`config.mk`:
```
export PLATFORM = ihp-sg13g2
export DESIGN_NAME = bitmap_encoder_flat
export DESIGN_NICKNAME = d
export VERILOG_FILES = /design/src/rtl/bitmap_encoder_pkg.sv /design/src/rtl/bitmap_encoder_if.sv /design/src/rtl/bitmap_encoder_lsb_finder.sv /design/src/rtl/bitmap_encoder.sv /design/src/flat_wrapper.sv
export SDC_FILE = /design/constraint.sdc
export NUM_CORES = 1
export LEC_CHECK = 0
export BUFFER_PORTS_ARGS = -buffer_cell sg13g2_buf_2
export CAP_MARGIN = 20
export CORE_MARGIN = 24
export CORE_UTILIZATION = 35
export CTS_CLUSTER_SIZE = 7
export DETAILED_ROUTE_END_ITERATION = 8
export PLACE_DENSITY = 0.65
export RECOVER_POWER = 100
export SLEW_MARGIN = 20
export SYNTH_ARGS = -nofsm -noshare
export SYNTH_HDL_FRONTEND = slang
export SYNTH_SLANG_ARGS = --single-unit
```
`constraint.sdc`:
```
create_clock -name clk -period 1.86 [get_ports clk]
set_clock_uncertainty 0.2 [all_clocks]
set_input_delay 0.093 -clock clk [delete_from_list [all_inputs] [get_ports clk]]
set_output_delay 0.093 -clock clk [all_outputs]
set_load 0.005 [all_outputs]
```
`src/rtl/bitmap_encoder_pkg.sv`:
```
// Shared types, default sizes and the popcount helper for the bitmap encoder.
// WIDTH may be at most 16, so a 5-bit count always fits.
package bitmap_enc_pkg;

  localparam int WIDTH_DEF  = 8;
  localparam int CODE_W_DEF = $clog2(WIDTH_DEF);

  typedef enum logic {
    IDLE = 1'b0,
    EMIT = 1'b1
  } state_e;

  function automatic logic [4:0] popcount(input logic [15:0] vec);
    logic [4:0] cnt;
    cnt = 5'd0;
    for (int i = 0; i < 16; i++) begin
      cnt = cnt + {4'd0, vec[i]};
    end
    return cnt;
  endfunction

endpackage

```
`src/rtl/bitmap_encoder_if.sv`:
```
// Bitmap input handshake and code output handshake, grouped as one bundle.
interface bitmap_encoder_if #(
  parameter int WIDTH  = 8,
  parameter int CODE_W = $clog2(WIDTH)
);

  logic              in_valid;
  logic [WIDTH-1:0]  in_data;
  logic              in_ready;
  logic              out_valid;
  logic [CODE_W-1:0] out_code;
  logic              out_last;
  logic              out_ready;
  logic [CODE_W:0]   out_remain;
  logic              zero_pulse;

  modport master (
    output in_valid, in_data, out_ready,
    input  in_ready, out_valid, out_code, out_last, out_remain, zero_pulse
  );

  modport slave (
    input  in_valid, in_data, out_ready,
    output in_ready, out_valid, out_code, out_last, out_remain, zero_pulse
  );

endinterface

```
`src/rtl/bitmap_encoder_lsb_finder.sv`:
```
// Combinational lowest-set-bit locator: returns the bit index and a one-hot
// mask of that bit, which the encoder uses to retire the code just sent.
module lsb_finder #(
  parameter int WIDTH  = 8,
  parameter int CODE_W = $clog2(WIDTH)
) (
  input  logic [WIDTH-1:0]  vec_i,
  output logic [CODE_W-1:0] idx_o,
  output logic [WIDTH-1:0]  mask_o
);

  logic [WIDTH-1:0] mask_s;

  // Two's-complement trick isolates the lowest set bit.
  assign mask_s = vec_i & (~vec_i + {{(WIDTH-1){1'b0}}, 1'b1});
  assign mask_o = mask_s;

  always_comb begin
    idx_o = {CODE_W{1'b0}};
    for (int i = 0; i < WIDTH; i++) begin
      idx_o = idx_o | (mask_s[i] ? CODE_W'(i) : {CODE_W{1'b0}});
    end
  end

endmodule

```
`src/rtl/bitmap_encoder.sv`:
```
// Sequential multi-hot to binary encoder: latches a bitmap, then emits the
// index of each set bit lowest-first, one per accepted output handshake.
module bitmap_encoder
  import bitmap_enc_pkg::*;
#(
  parameter int WIDTH  = WIDTH_DEF,
  parameter int CODE_W = $clog2(WIDTH)
) (
  input  logic             clk,
  input  logic             rst_n,
  bitmap_encoder_if.slave  bus
);

  state_e            state_q, state_d;
  logic [WIDTH-1:0]  pend_q, pend_d;
  logic              zero_q, zero_d;

  logic [CODE_W-1:0] idx_s;
  logic [WIDTH-1:0]  clr_mask_s;
  logic [4:0]        cnt_s;
  logic              valid_s;
  logic              last_s;

  lsb_finder #(
    .WIDTH  (WIDTH),
    .CODE_W (CODE_W)
  ) u_lsb_finder (
    .vec_i  (pend_q),
    .idx_o  (idx_s),
    .mask_o (clr_mask_s)
  );

  assign cnt_s   = popcount(16'(pend_q));
  assign valid_s = (state_q == EMIT);
  assign last_s  = (cnt_s == 5'd1);

  // State, pending bitmap and zero-load flag registers.
  always_ff @(posedge clk or negedge rst_n) begin
    if (!rst_n) begin
      state_q <= IDLE;
      pend_q  <= {WIDTH{1'b0}};
      zero_q  <= 1'b0;
    end else begin
      state_q <= state_d;
      pend_q  <= pend_d;
      zero_q  <= zero_d;
    end
  end

  // Next-state logic: load in IDLE, retire one bit per transfer in EMIT.
  always_comb begin
    state_d = state_q;
    pend_d  = pend_q;
    zero_d  = 1'b0;
    case (state_q)
      IDLE: begin
        if (bus.in_valid) begin
          if (bus.in_data != {WIDTH{1'b0}}) begin
            pend_d  = bus.in_data;
            state_d = EMIT;
          end else begin
            zero_d  = 1'b1;
          end
        end else begin
          state_d = IDLE;
        end
      end
      EMIT: begin
        if (bus.out_ready) begin
          pend_d = pend_q & ~clr_mask_s;
          if (last_s) begin
            state_d = IDLE;
          end else begin
            state_d = EMIT;
          end
        end else begin
          state_d = EMIT;
        end
      end
      default: begin
        state_d = IDLE;
        pend_d  = {WIDTH{1'b0}};
      end
    endcase
  end

  // Outputs depend only on registered state; codes read zero when not valid.
  always_comb begin
    bus.in_ready   = ~valid_s;
    bus.out_valid  = valid_s;
    bus.zero_pulse = zero_q;
    if (valid_s) begin
      bus.out_code   = idx_s;
      bus.out_remain = cnt_s[CODE_W:0];
      bus.out_last   = last_s;
    end else begin
      bus.out_code   = {CODE_W{1'b0}};
      bus.out_remain = {(CODE_W+1){1'b0}};
      bus.out_last   = 1'b0;
    end
  end

endmodule

```
`src/flat_wrapper.sv`:
```
// flat-port wrapper written by rule: the top's interface ports become plain ports
module bitmap_encoder_flat import bitmap_enc_pkg::*;
#(
  parameter int WIDTH  = WIDTH_DEF,
  parameter int CODE_W = $clog2(WIDTH)
)
  (clk, rst_n, bus_in_valid, bus_in_data, bus_out_ready, bus_in_ready, bus_out_valid, bus_out_code, bus_out_last, bus_out_remain, bus_zero_pulse);
  bitmap_encoder_if #(.WIDTH(WIDTH), .CODE_W(CODE_W)) bus_i ();
  input  logic clk;
  input  logic rst_n;
  input wire logic [$bits(bus_i.in_valid)-1:0] bus_in_valid;
  input wire logic [$bits(bus_i.in_data)-1:0] bus_in_data;
  input wire logic [$bits(bus_i.out_ready)-1:0] bus_out_ready;
  output wire logic [$bits(bus_i.in_ready)-1:0] bus_in_ready;
  output wire logic [$bits(bus_i.out_valid)-1:0] bus_out_valid;
  output wire logic [$bits(bus_i.out_code)-1:0] bus_out_code;
  output wire logic [$bits(bus_i.out_last)-1:0] bus_out_last;
  output wire logic [$bits(bus_i.out_remain)-1:0] bus_out_remain;
  output wire logic [$bits(bus_i.zero_pulse)-1:0] bus_zero_pulse;
  assign bus_i.in_valid = bus_in_valid;
  assign bus_i.in_data = bus_in_data;
  assign bus_i.out_ready = bus_out_ready;
  assign bus_in_ready = bus_i.in_ready;
  assign bus_out_valid = bus_i.out_valid;
  assign bus_out_code = bus_i.out_code;
  assign bus_out_last = bus_i.out_last;
  assign bus_out_remain = bus_i.out_remain;
  assign bus_zero_pulse = bus_i.zero_pulse;
  bitmap_encoder #(.WIDTH(WIDTH), .CODE_W(CODE_W)) u_core (.clk(clk), .rst_n(rst_n), .bus(bus_i));
endmodule
```
## After elaboration in Yosys (flattened, before gate mapping)

Index checks and enable logic that the tools add are counted.

| word-level totals | value |
|---|---|
| register bits | 10 |
| bits of input ports | 12 |
| output and inout bits | 11 |
| word-level logic and storage cells | 50 |

| operators by class | value |
|---|---|
| $add $sub $neg | 8 |
| eq/ne operators | 4 |
| muxes and demuxes | 22 |
| bitwise logic cells | 11 |
| reductions and logical operators | 2 |

Operator list:

| operator | number |
|---|---|
| $add 5x1->5 | 6 |
| $mux 8 | 3 |
| $and 8x8->8 | 2 |
| $not 8->8 | 2 |
| $pmux 8 s2 | 1 |
| $mux 3 | 5 |
| $mux 1 | 9 |
| $or 3x3->3 | 3 |
| $add 8x1->8 const B | 1 |
| $reduce_bool 8->1 | 1 |
| $eq 5x1->1 const B | 1 |
| $mux 2 | 2 |
| $mux 4 | 1 |
| $ne 2x2->1 const B | 2 |
| $or 2x3->3 | 1 |
| $reduce_and 3->1 | 1 |
| $add 1x1->2 | 1 |
| $ne 2x1->1 const B | 1 |
| $or 1x2->2 | 1 |
| $or 2x2->2 | 1 |
| $pmux 1 s2 | 1 |
| $not 1->1 | 1 |

## Longest topological paths before layout

Gate-level depths: netlist of the first run.

| logic depth | value |
|---|---|
| word-level depth | 11 |
| depth in mapped cells | 8 |
| gate-level depth less buffers | 6 |

## Cells and area by module

Synthesis of the first run repeated with hierarchy kept, for this count alone.

| unflattened totals | value |
|---|---|
| cell total of the unflattened synthesis | 135 |
| area total of the unflattened synthesis | 1654.7 sq um |

Modules (own cells, without submodules):

| module | instances | cells each | area an instance (sq um) | sequential area each (sq um) |
|---|---|---|---|---|
| bitmap_encoder | 1 | 110 | 1411.6 | 489.9 |
| lsb_finder | 1 | 25 | 243.1 | 0.0 |

## Worst setup path before layout of the first run

OpenSTA, ideal clock, no wires.

| path | value |
|---|---|
| kind | register -> output |
| start | register u_core.pend_q[4] |
| end | output bus_out_remain[2] |
| arrival | 1.162 ns |
| data required time | 1.567 ns |
| setup slack | 0.405 ns |
| cell stages (with the launch flop) | 7 |
| path buffers | 0 |
| path through | dfrbpq_1 -> xor2_1 -> xnor2_1 -> xnor2_1 -> nand2_1 -> a221oi_1 -> mux2_1 |

| between the ends | value |
|---|---|
| cells in the longest elaborated chain, start to end | 5 |

RTL lines:

| what | line | RTL |
|---|---|---|
| from (decl) | bitmap_encoder.sv:15 | `logic [WIDTH-1:0] pend_q, pend_d;` |
| from (signal assigned) | bitmap_encoder.sv:41 | `pend_q <= {WIDTH{1'b0}};` |
| from (signal assigned) | bitmap_encoder.sv:45 | `pend_q <= pend_d;` |
| $add 5x1->5 (4 in series) | bitmap_encoder_pkg.sv:17 | `cnt = cnt + {4'd0, vec[i]};` |
| $mux 4 | bitmap_encoder.sv:92 | `if (valid_s) begin` |
| to (decl) | flat_wrapper.sv:18 | `output wire logic [$bits(bus_i.out_remain)-1:0] bus_out_remain;` |

Every way passes these cells.

## Worst setup path in the final report of the first run

| path | value |
|---|---|
| start | register u_core.pend_q[6] |
| end | output bus_out_remain[2] |

| between the ends | value |
|---|---|
| cells in the longest elaborated chain, start to end | 3 |

RTL lines:

| what | line |
|---|---|
| $add 5x1->5 (2 in series) | bitmap_encoder_pkg.sv:17 |
| $mux 4 | bitmap_encoder.sv:92 |

Every way passes these cells.

==> reports/results.tsv, run 1 <==
metric	value	unit
outcome	finished, final reports clean	
cts_made_buffers	3	
cp-start-kind	flip-flop	
cts_root_buf	buf_4	
worstPathMaxFanout	7	
max_cap_violations	0	
reg2reg_from	u_core.pend_q[2]	
hold_depth	4	
track_usage	0.0429	
core-area	4800	um^2
port_buffers	22	
routed_via_density	6.15	
seq_area	495	um^2
drive_gt1_frac	0.159	
maxSlewViolCount	0	
worst_ep_required_time	1570	ps
synth-warning-count	1	
finish.instance_area	2300	um^2
fillers	311	
dr_wl_metal4	159	um
wl	4510	um
metal2_length	2470	um
ys_seq_elements	10	
crit_arrival	1480	ps
rsz0062_at_grt	yes	
num_vias	1199	
grt_pass1_wl	7030	um
ios	23	
synth-seq-area-share	0.279	
critPathBufInv	2	
tns	0	ps
cts_tree	built	
layout_commonest_cell	buf_1	
drc_errors	0	
grt_max_degree	9	
yosys.cell_types.count	26	
taps	0	
final_cell_mix	buf_1 (26), buf_2 (21), nand2_1 (14), inv_1 (13), a21oi_1 (11)	
multi_input_comb_area	1120	um^2
areaGrowthSynthToFinish	30.9	%
fin_crit_sh	0.953	
path_clk_slew	40	ps
htree_num_levels	1	
hp-start	bus_out_ready	
p_leak	165	nW
drt_iter0_drc	119	
cp_top_family	compound AO/OA/AOI/OAI gates	
reg2reg_to	u_core.bus.out_valid	
grt_pass1_vias	1171	
cts.sinks	10	
antenna_cells	0	
crit_path_end_kind	output port	
syn-num-nets	156	
netlist_area	1750	um^2
p_per_area	746	nW/um^2
tightest_slew	302	ps
holdWs	157	ps
criticalPathCategory	flip-flop to output port	
final.setup.worst_slack	86.5	ps
place_area	1970	um^2
antenna_found_initial	0	
rows	18	
fin_crit	1770	ps
post-dp-hpwl	3380	um
dpl_worst_slack	142	ps
cp_cell_sequence	buf_1 -> or3_1 -> a21oi_1 -> a21o_1 -> or2_1 -> a221oi_1 -> mux2_1 -> buf_2	
slowest_delay	240	ps
clk_latency	170	ps
fp.dieArea	14100	um^2
fmax	564	MHz
dr.pass1.iters	4	
ff2ff_setup_slack	290	ps
cts_max_path_buffers	2	
min_delay_worst_endpoint	u_core.pend_q[1]	
gp_congestion	0.544	
ant_nets	0	
cp_slowest_cell	a221oi_1	
overflow	0	
maxSlewHeadroom	0.880	
wl_per_cell	23.1	um
setup_viol	0	
hold_viol_final	0	
die-width	119	um
hold_class	input pin to flip-flop	
drv_fanout	0	
synthCells	144	
die_h	119	um
syn_area_per_cell	12.2	um^2
initial_core_util	0.365	
r2r_cells	8	
fin_nets	209	
peakVddDrop	9.51	mV
total_power	1.71	mW
metal3_wirelength	1880	um
[cell type report]
cell class	count	share of cell area
clock buffers	3	0.0190
inverters	13	0.0308
multi-input cells	110	0.486
flip-flops and latches	10	0.216
repair buffers	59	0.249
[stage by stage]
step,cells,util
after floorplan,144,-
after global placement,170,0.409
after detailed placement,170,0.409
after CTS,185,0.457
after global routing,195,0.478
final,195,0.478
[cells in the mapped netlist]
cell       n  share of area
nand2_1   14          0.058
a21oi_1   13          0.067
inv_1     13          0.040
dfrbpq_1  10           0.28
nor2_1    10          0.041
o21ai_1   10          0.052
buf_1      8          0.033
nor3_1     8          0.041
a22oi_1    7          0.043
a21o_1     5          0.036
a221oi_1   5          0.041
and3_1     4          0.029
nand2b_1   4          0.021
nor4_1     4          0.025
or2_1      4          0.021
xnor2_1    4          0.033
and2_1     3          0.016
nand3_1    3          0.016
nand4_1    3          0.019
nor2b_1    3          0.016
buf_2      2          0.010
or3_1      2          0.014
xor2_1     2          0.017
buf_8      1          0.013
mux2_1     1          0.010
or4_1      1         0.0083
[flip-flops by register name, indices dropped and copies added (netlist names)]
| name | flops |
|---|---|
| u_core.pend_q | 8 |
| u_core.bus.out_valid | 1 |
| u_core.bus.zero_pulse | 1 |
[cells by family after synthesis]
kind of cell,share of synthesized area
simple gates,0.324
compound gates,0.240
buf+inv,0.0972
flops,0.279
xor+xnor,0.0496
mux,0.0103
[worst min-delay path, delay by kind of cell]
family | cells | cell delay, ps
AOI/OAI and AO/OA | 3 | 330
buffers and inverters | 1 | 60
[power breakdown]
part	switching [mW]	internal [mW]
clock	0.0477	0.0592
sequential	0.0712	0.400
combinational	0.606	0.528
[routing by layer]
metal	GRT usage	vias up	part of all wire
Metal5	0	-	0
Metal4	0	0	0.035
Metal3	0.0661	49	0.42
Metal2	0.111	533	0.55
Metal1	-	617	-
[what timing repair did]
item | in CTS | in global routing
hold endpoints to repair | 13 | 0
hold buffers | 11 | 0
cloned | 0 | 0
gates resized for setup | 0 | 11
pin swaps | 1 | 7
setup endpoints to repair | 2 | 5
setup buffers | 1 | 10
[how the worst max path moves through the flow]
stage	startpoint	endpoint	slack, ps	cells after the start
floorplan	u_core.pend_q[4]	bus_out_remain[2]	400	6
global placement	u_core.pend_q[1]	bus_out_remain[2]	240	7
detailed placement	u_core.pend_q[7]	bus_out_remain[2]	140	7
CTS	u_core.pend_q[1]	bus_out_remain[2]	2	7
global route	u_core.pend_q[0]	bus_out_remain[1]	-20	9
finish	u_core.pend_q[6]	bus_out_remain[2]	90	8
No activity file was read; power rests on OpenSTA's default activity.
==> run 2, diff against run 1 <==
Settings changed: GPL_TIMING_DRIVEN set to 0.
==> reports/results.tsv, run 2 (same netlist as run 1, synthesis figures left out) <==
metric	value	unit
final_cell_mix	buf_1 (31), buf_2 (20), inv_1 (13), dlygate4sd3_1 (13)	
rows	18	
drv_fanout	0	
core-area	4800	um^2
hp-start	u_core.pend_q[3]	
wl_per_cell	23.1	um
critPathBufInv	3	
cp_slowest_cell	a221oi_1	
hold_viol_final	0	
cp_top_family	compound AO/OA/AOI/OAI gates	
dpl.cell_count	177	
power_frac_seq	0.254	
p_sw	0.751	mW
r2r_cells	8	
worstPathMaxFanout	8	
overflow	0	
crit_path_frequent_cell	buf_2	
pwr-share-clk	0.062	
drc_errors	0	
p_sw_frac	0.428	
fmax	547	MHz
cts_root_buf	buf_4	
areaGrowthSynthToFinish	36.7	%
metal2_length	2510	um
largest_reg_flops	8	
fin_nets	218	
finish.instance_area	2400	um^2
use_metal3	0.0681	
p_int	1.00	mW
seq_area	492	um^2
use_metal2	0.123	
ff2ff_setup_slack	180	ps
layout_commonest_cell	buf_1	
cts_tree	built	
grt_pass1_wl	7530	um
reg2reg_to	u_core.pend_q[1]	
port_buffers	22	
slowest_delay	230	ps
clk_latency	170	ps
setup_viol	0	
gp_congestion	0.531	
die_h	119	um
maxSlewViolCount	0	
metal3_wirelength	1950	um
hold_depth	3	
path_clk_slew	40	ps
cts_made_buffers	3	
min_delay_worst_endpoint	u_core.pend_q[3]	
fin_crit	1830	ps
fin_cells	204	
reg2reg_from	u_core.bus.out_valid	
antenna_found_initial	0	
cp-start-kind	flip-flop	
drt_iter0_drc	157	
post-dp-hpwl	3570	um
dr.pass1.iters	4	
outcome	finished, final reports clean	
taps	0	
hold_class	flip-flop to flip-flop	
fp.dieArea	14100	um^2
maxSlewHeadroom	0.898	
htree_num_levels	1	
criticalPathCategory	flip-flop to output port	
p_comb_frac	0.685	
total_power	1.75	mW
die-width	119	um
tns	0	ps
cts.sinks	10	
fillers	282	
cts_max_path_buffers	2	
grt_pass1_vias	1204	
gr-max-usage-layer	Metal2	
regMostFlops	u_core.pend_q	
antenna_cells	0	
crit_arrival	1540	ps
dr_wl_metal4	263	um
metal4_usage	0.00503	
crit_path_end_kind	output port	
wl	4710	um
grt_max_degree	9	
p_per_area	731	nW/um^2
ios	23	
num_vias	1251	
multi_input_comb_area	1110	um^2
max_cap_violations	0	
fin_crit_sh	0.983	
ant_nets	0	
p_leak	166	nW
routed_via_density	6.13	
holdWs	197	ps
place_area	2030	um^2
cp_cell_sequence	buf_2 -> buf_4 -> nand2_2 -> and2_1 -> a21o_1 -> or2_1 -> a221oi_1 -> mux2_1 -> buf_2	
initial_core_util	0.365	
worst_ep_required_time	1570	ps
tightest_slew	256	ps
track_usage	0.0473	
drive_gt1_frac	0.152	
peakVddDrop	10.2	mV
rsz0062_at_grt	yes	
[run 2: cell count changes in the layout (fill, tap and decap cells not counted), moves of 2 or more]
cell           delta
buf_4             +2
dfrbpq_2          -2
buf_1             +5
nand2_2           +2
dfrbpq_1          +2
dlygate4sd3_1     +3
nand2_1           -2
[run 2: repair_timing]
| item | in CTS | in global routing |
|---|---|---|
| pin swaps | 4 | 10 |
| gates resized for setup | 4 | 8 |
| hold endpoints to repair | 12 | 0 |
| hold buffers | 13 | 0 |
| setup endpoints to repair | 2 | 5 |
| setup buffers | 4 | 8 |
[run 2: stage by stage]
stage                      util  setup WS (ps)
after CTS                 0.485          0.174
after floorplan               -            405
final                     0.500           31.2
after global placement    0.407            187
after detailed placement  0.424           89.9
after global routing      0.500          -76.4
[run 2: cell type report]
cell class              count  area share
repair buffers             57       0.244
plain buffers              11      0.0416
flip-flops and latches     10       0.205
multi-input cells         110       0.461
clock buffers               3      0.0182
inverters                  13      0.0295
[run 2: routing by layer]
metal,share of wire,vias to the layer above
Metal1,-,635
Metal2,0.53,553
Metal3,0.41,63
Metal4,0.056,0
Metal5,0,-
[run 2: worst max-delay path by stage]
stage                          start                end  slack (ps)  cells past startpoint
floorplan           u_core.pend_q[4]  bus_out_remain[2]         400                      6
global placement    u_core.pend_q[4]  bus_out_remain[2]         190                      7
detailed placement  u_core.pend_q[6]  bus_out_remain[2]          90                      9
CTS                 u_core.pend_q[4]  bus_out_remain[2]         0.2                      8
global route        u_core.pend_q[7]  bus_out_remain[2]         -80                      8
finish              u_core.pend_q[6]  bus_out_remain[2]          30                      9
[run 2: power by group through the flow]
stage	Combinational, mW	Sequential, mW	Clock [mW]
2_1_floorplan	0.719	0.432	0
3_3_place_gp	1.02	0.443	0
3_5_place_dp	1.07	0.446	0
4_1_cts	1.14	0.442	0.110
5_1_grt	1.34	0.451	0.118
6_report	1.20	0.445	0.108
[run 2: tightest hold or removal path, stage by stage (launching register included)]
cell	delay, ps
dfrbpq_1	180
buf_2	90
a22oi_1	70
inv_1	30
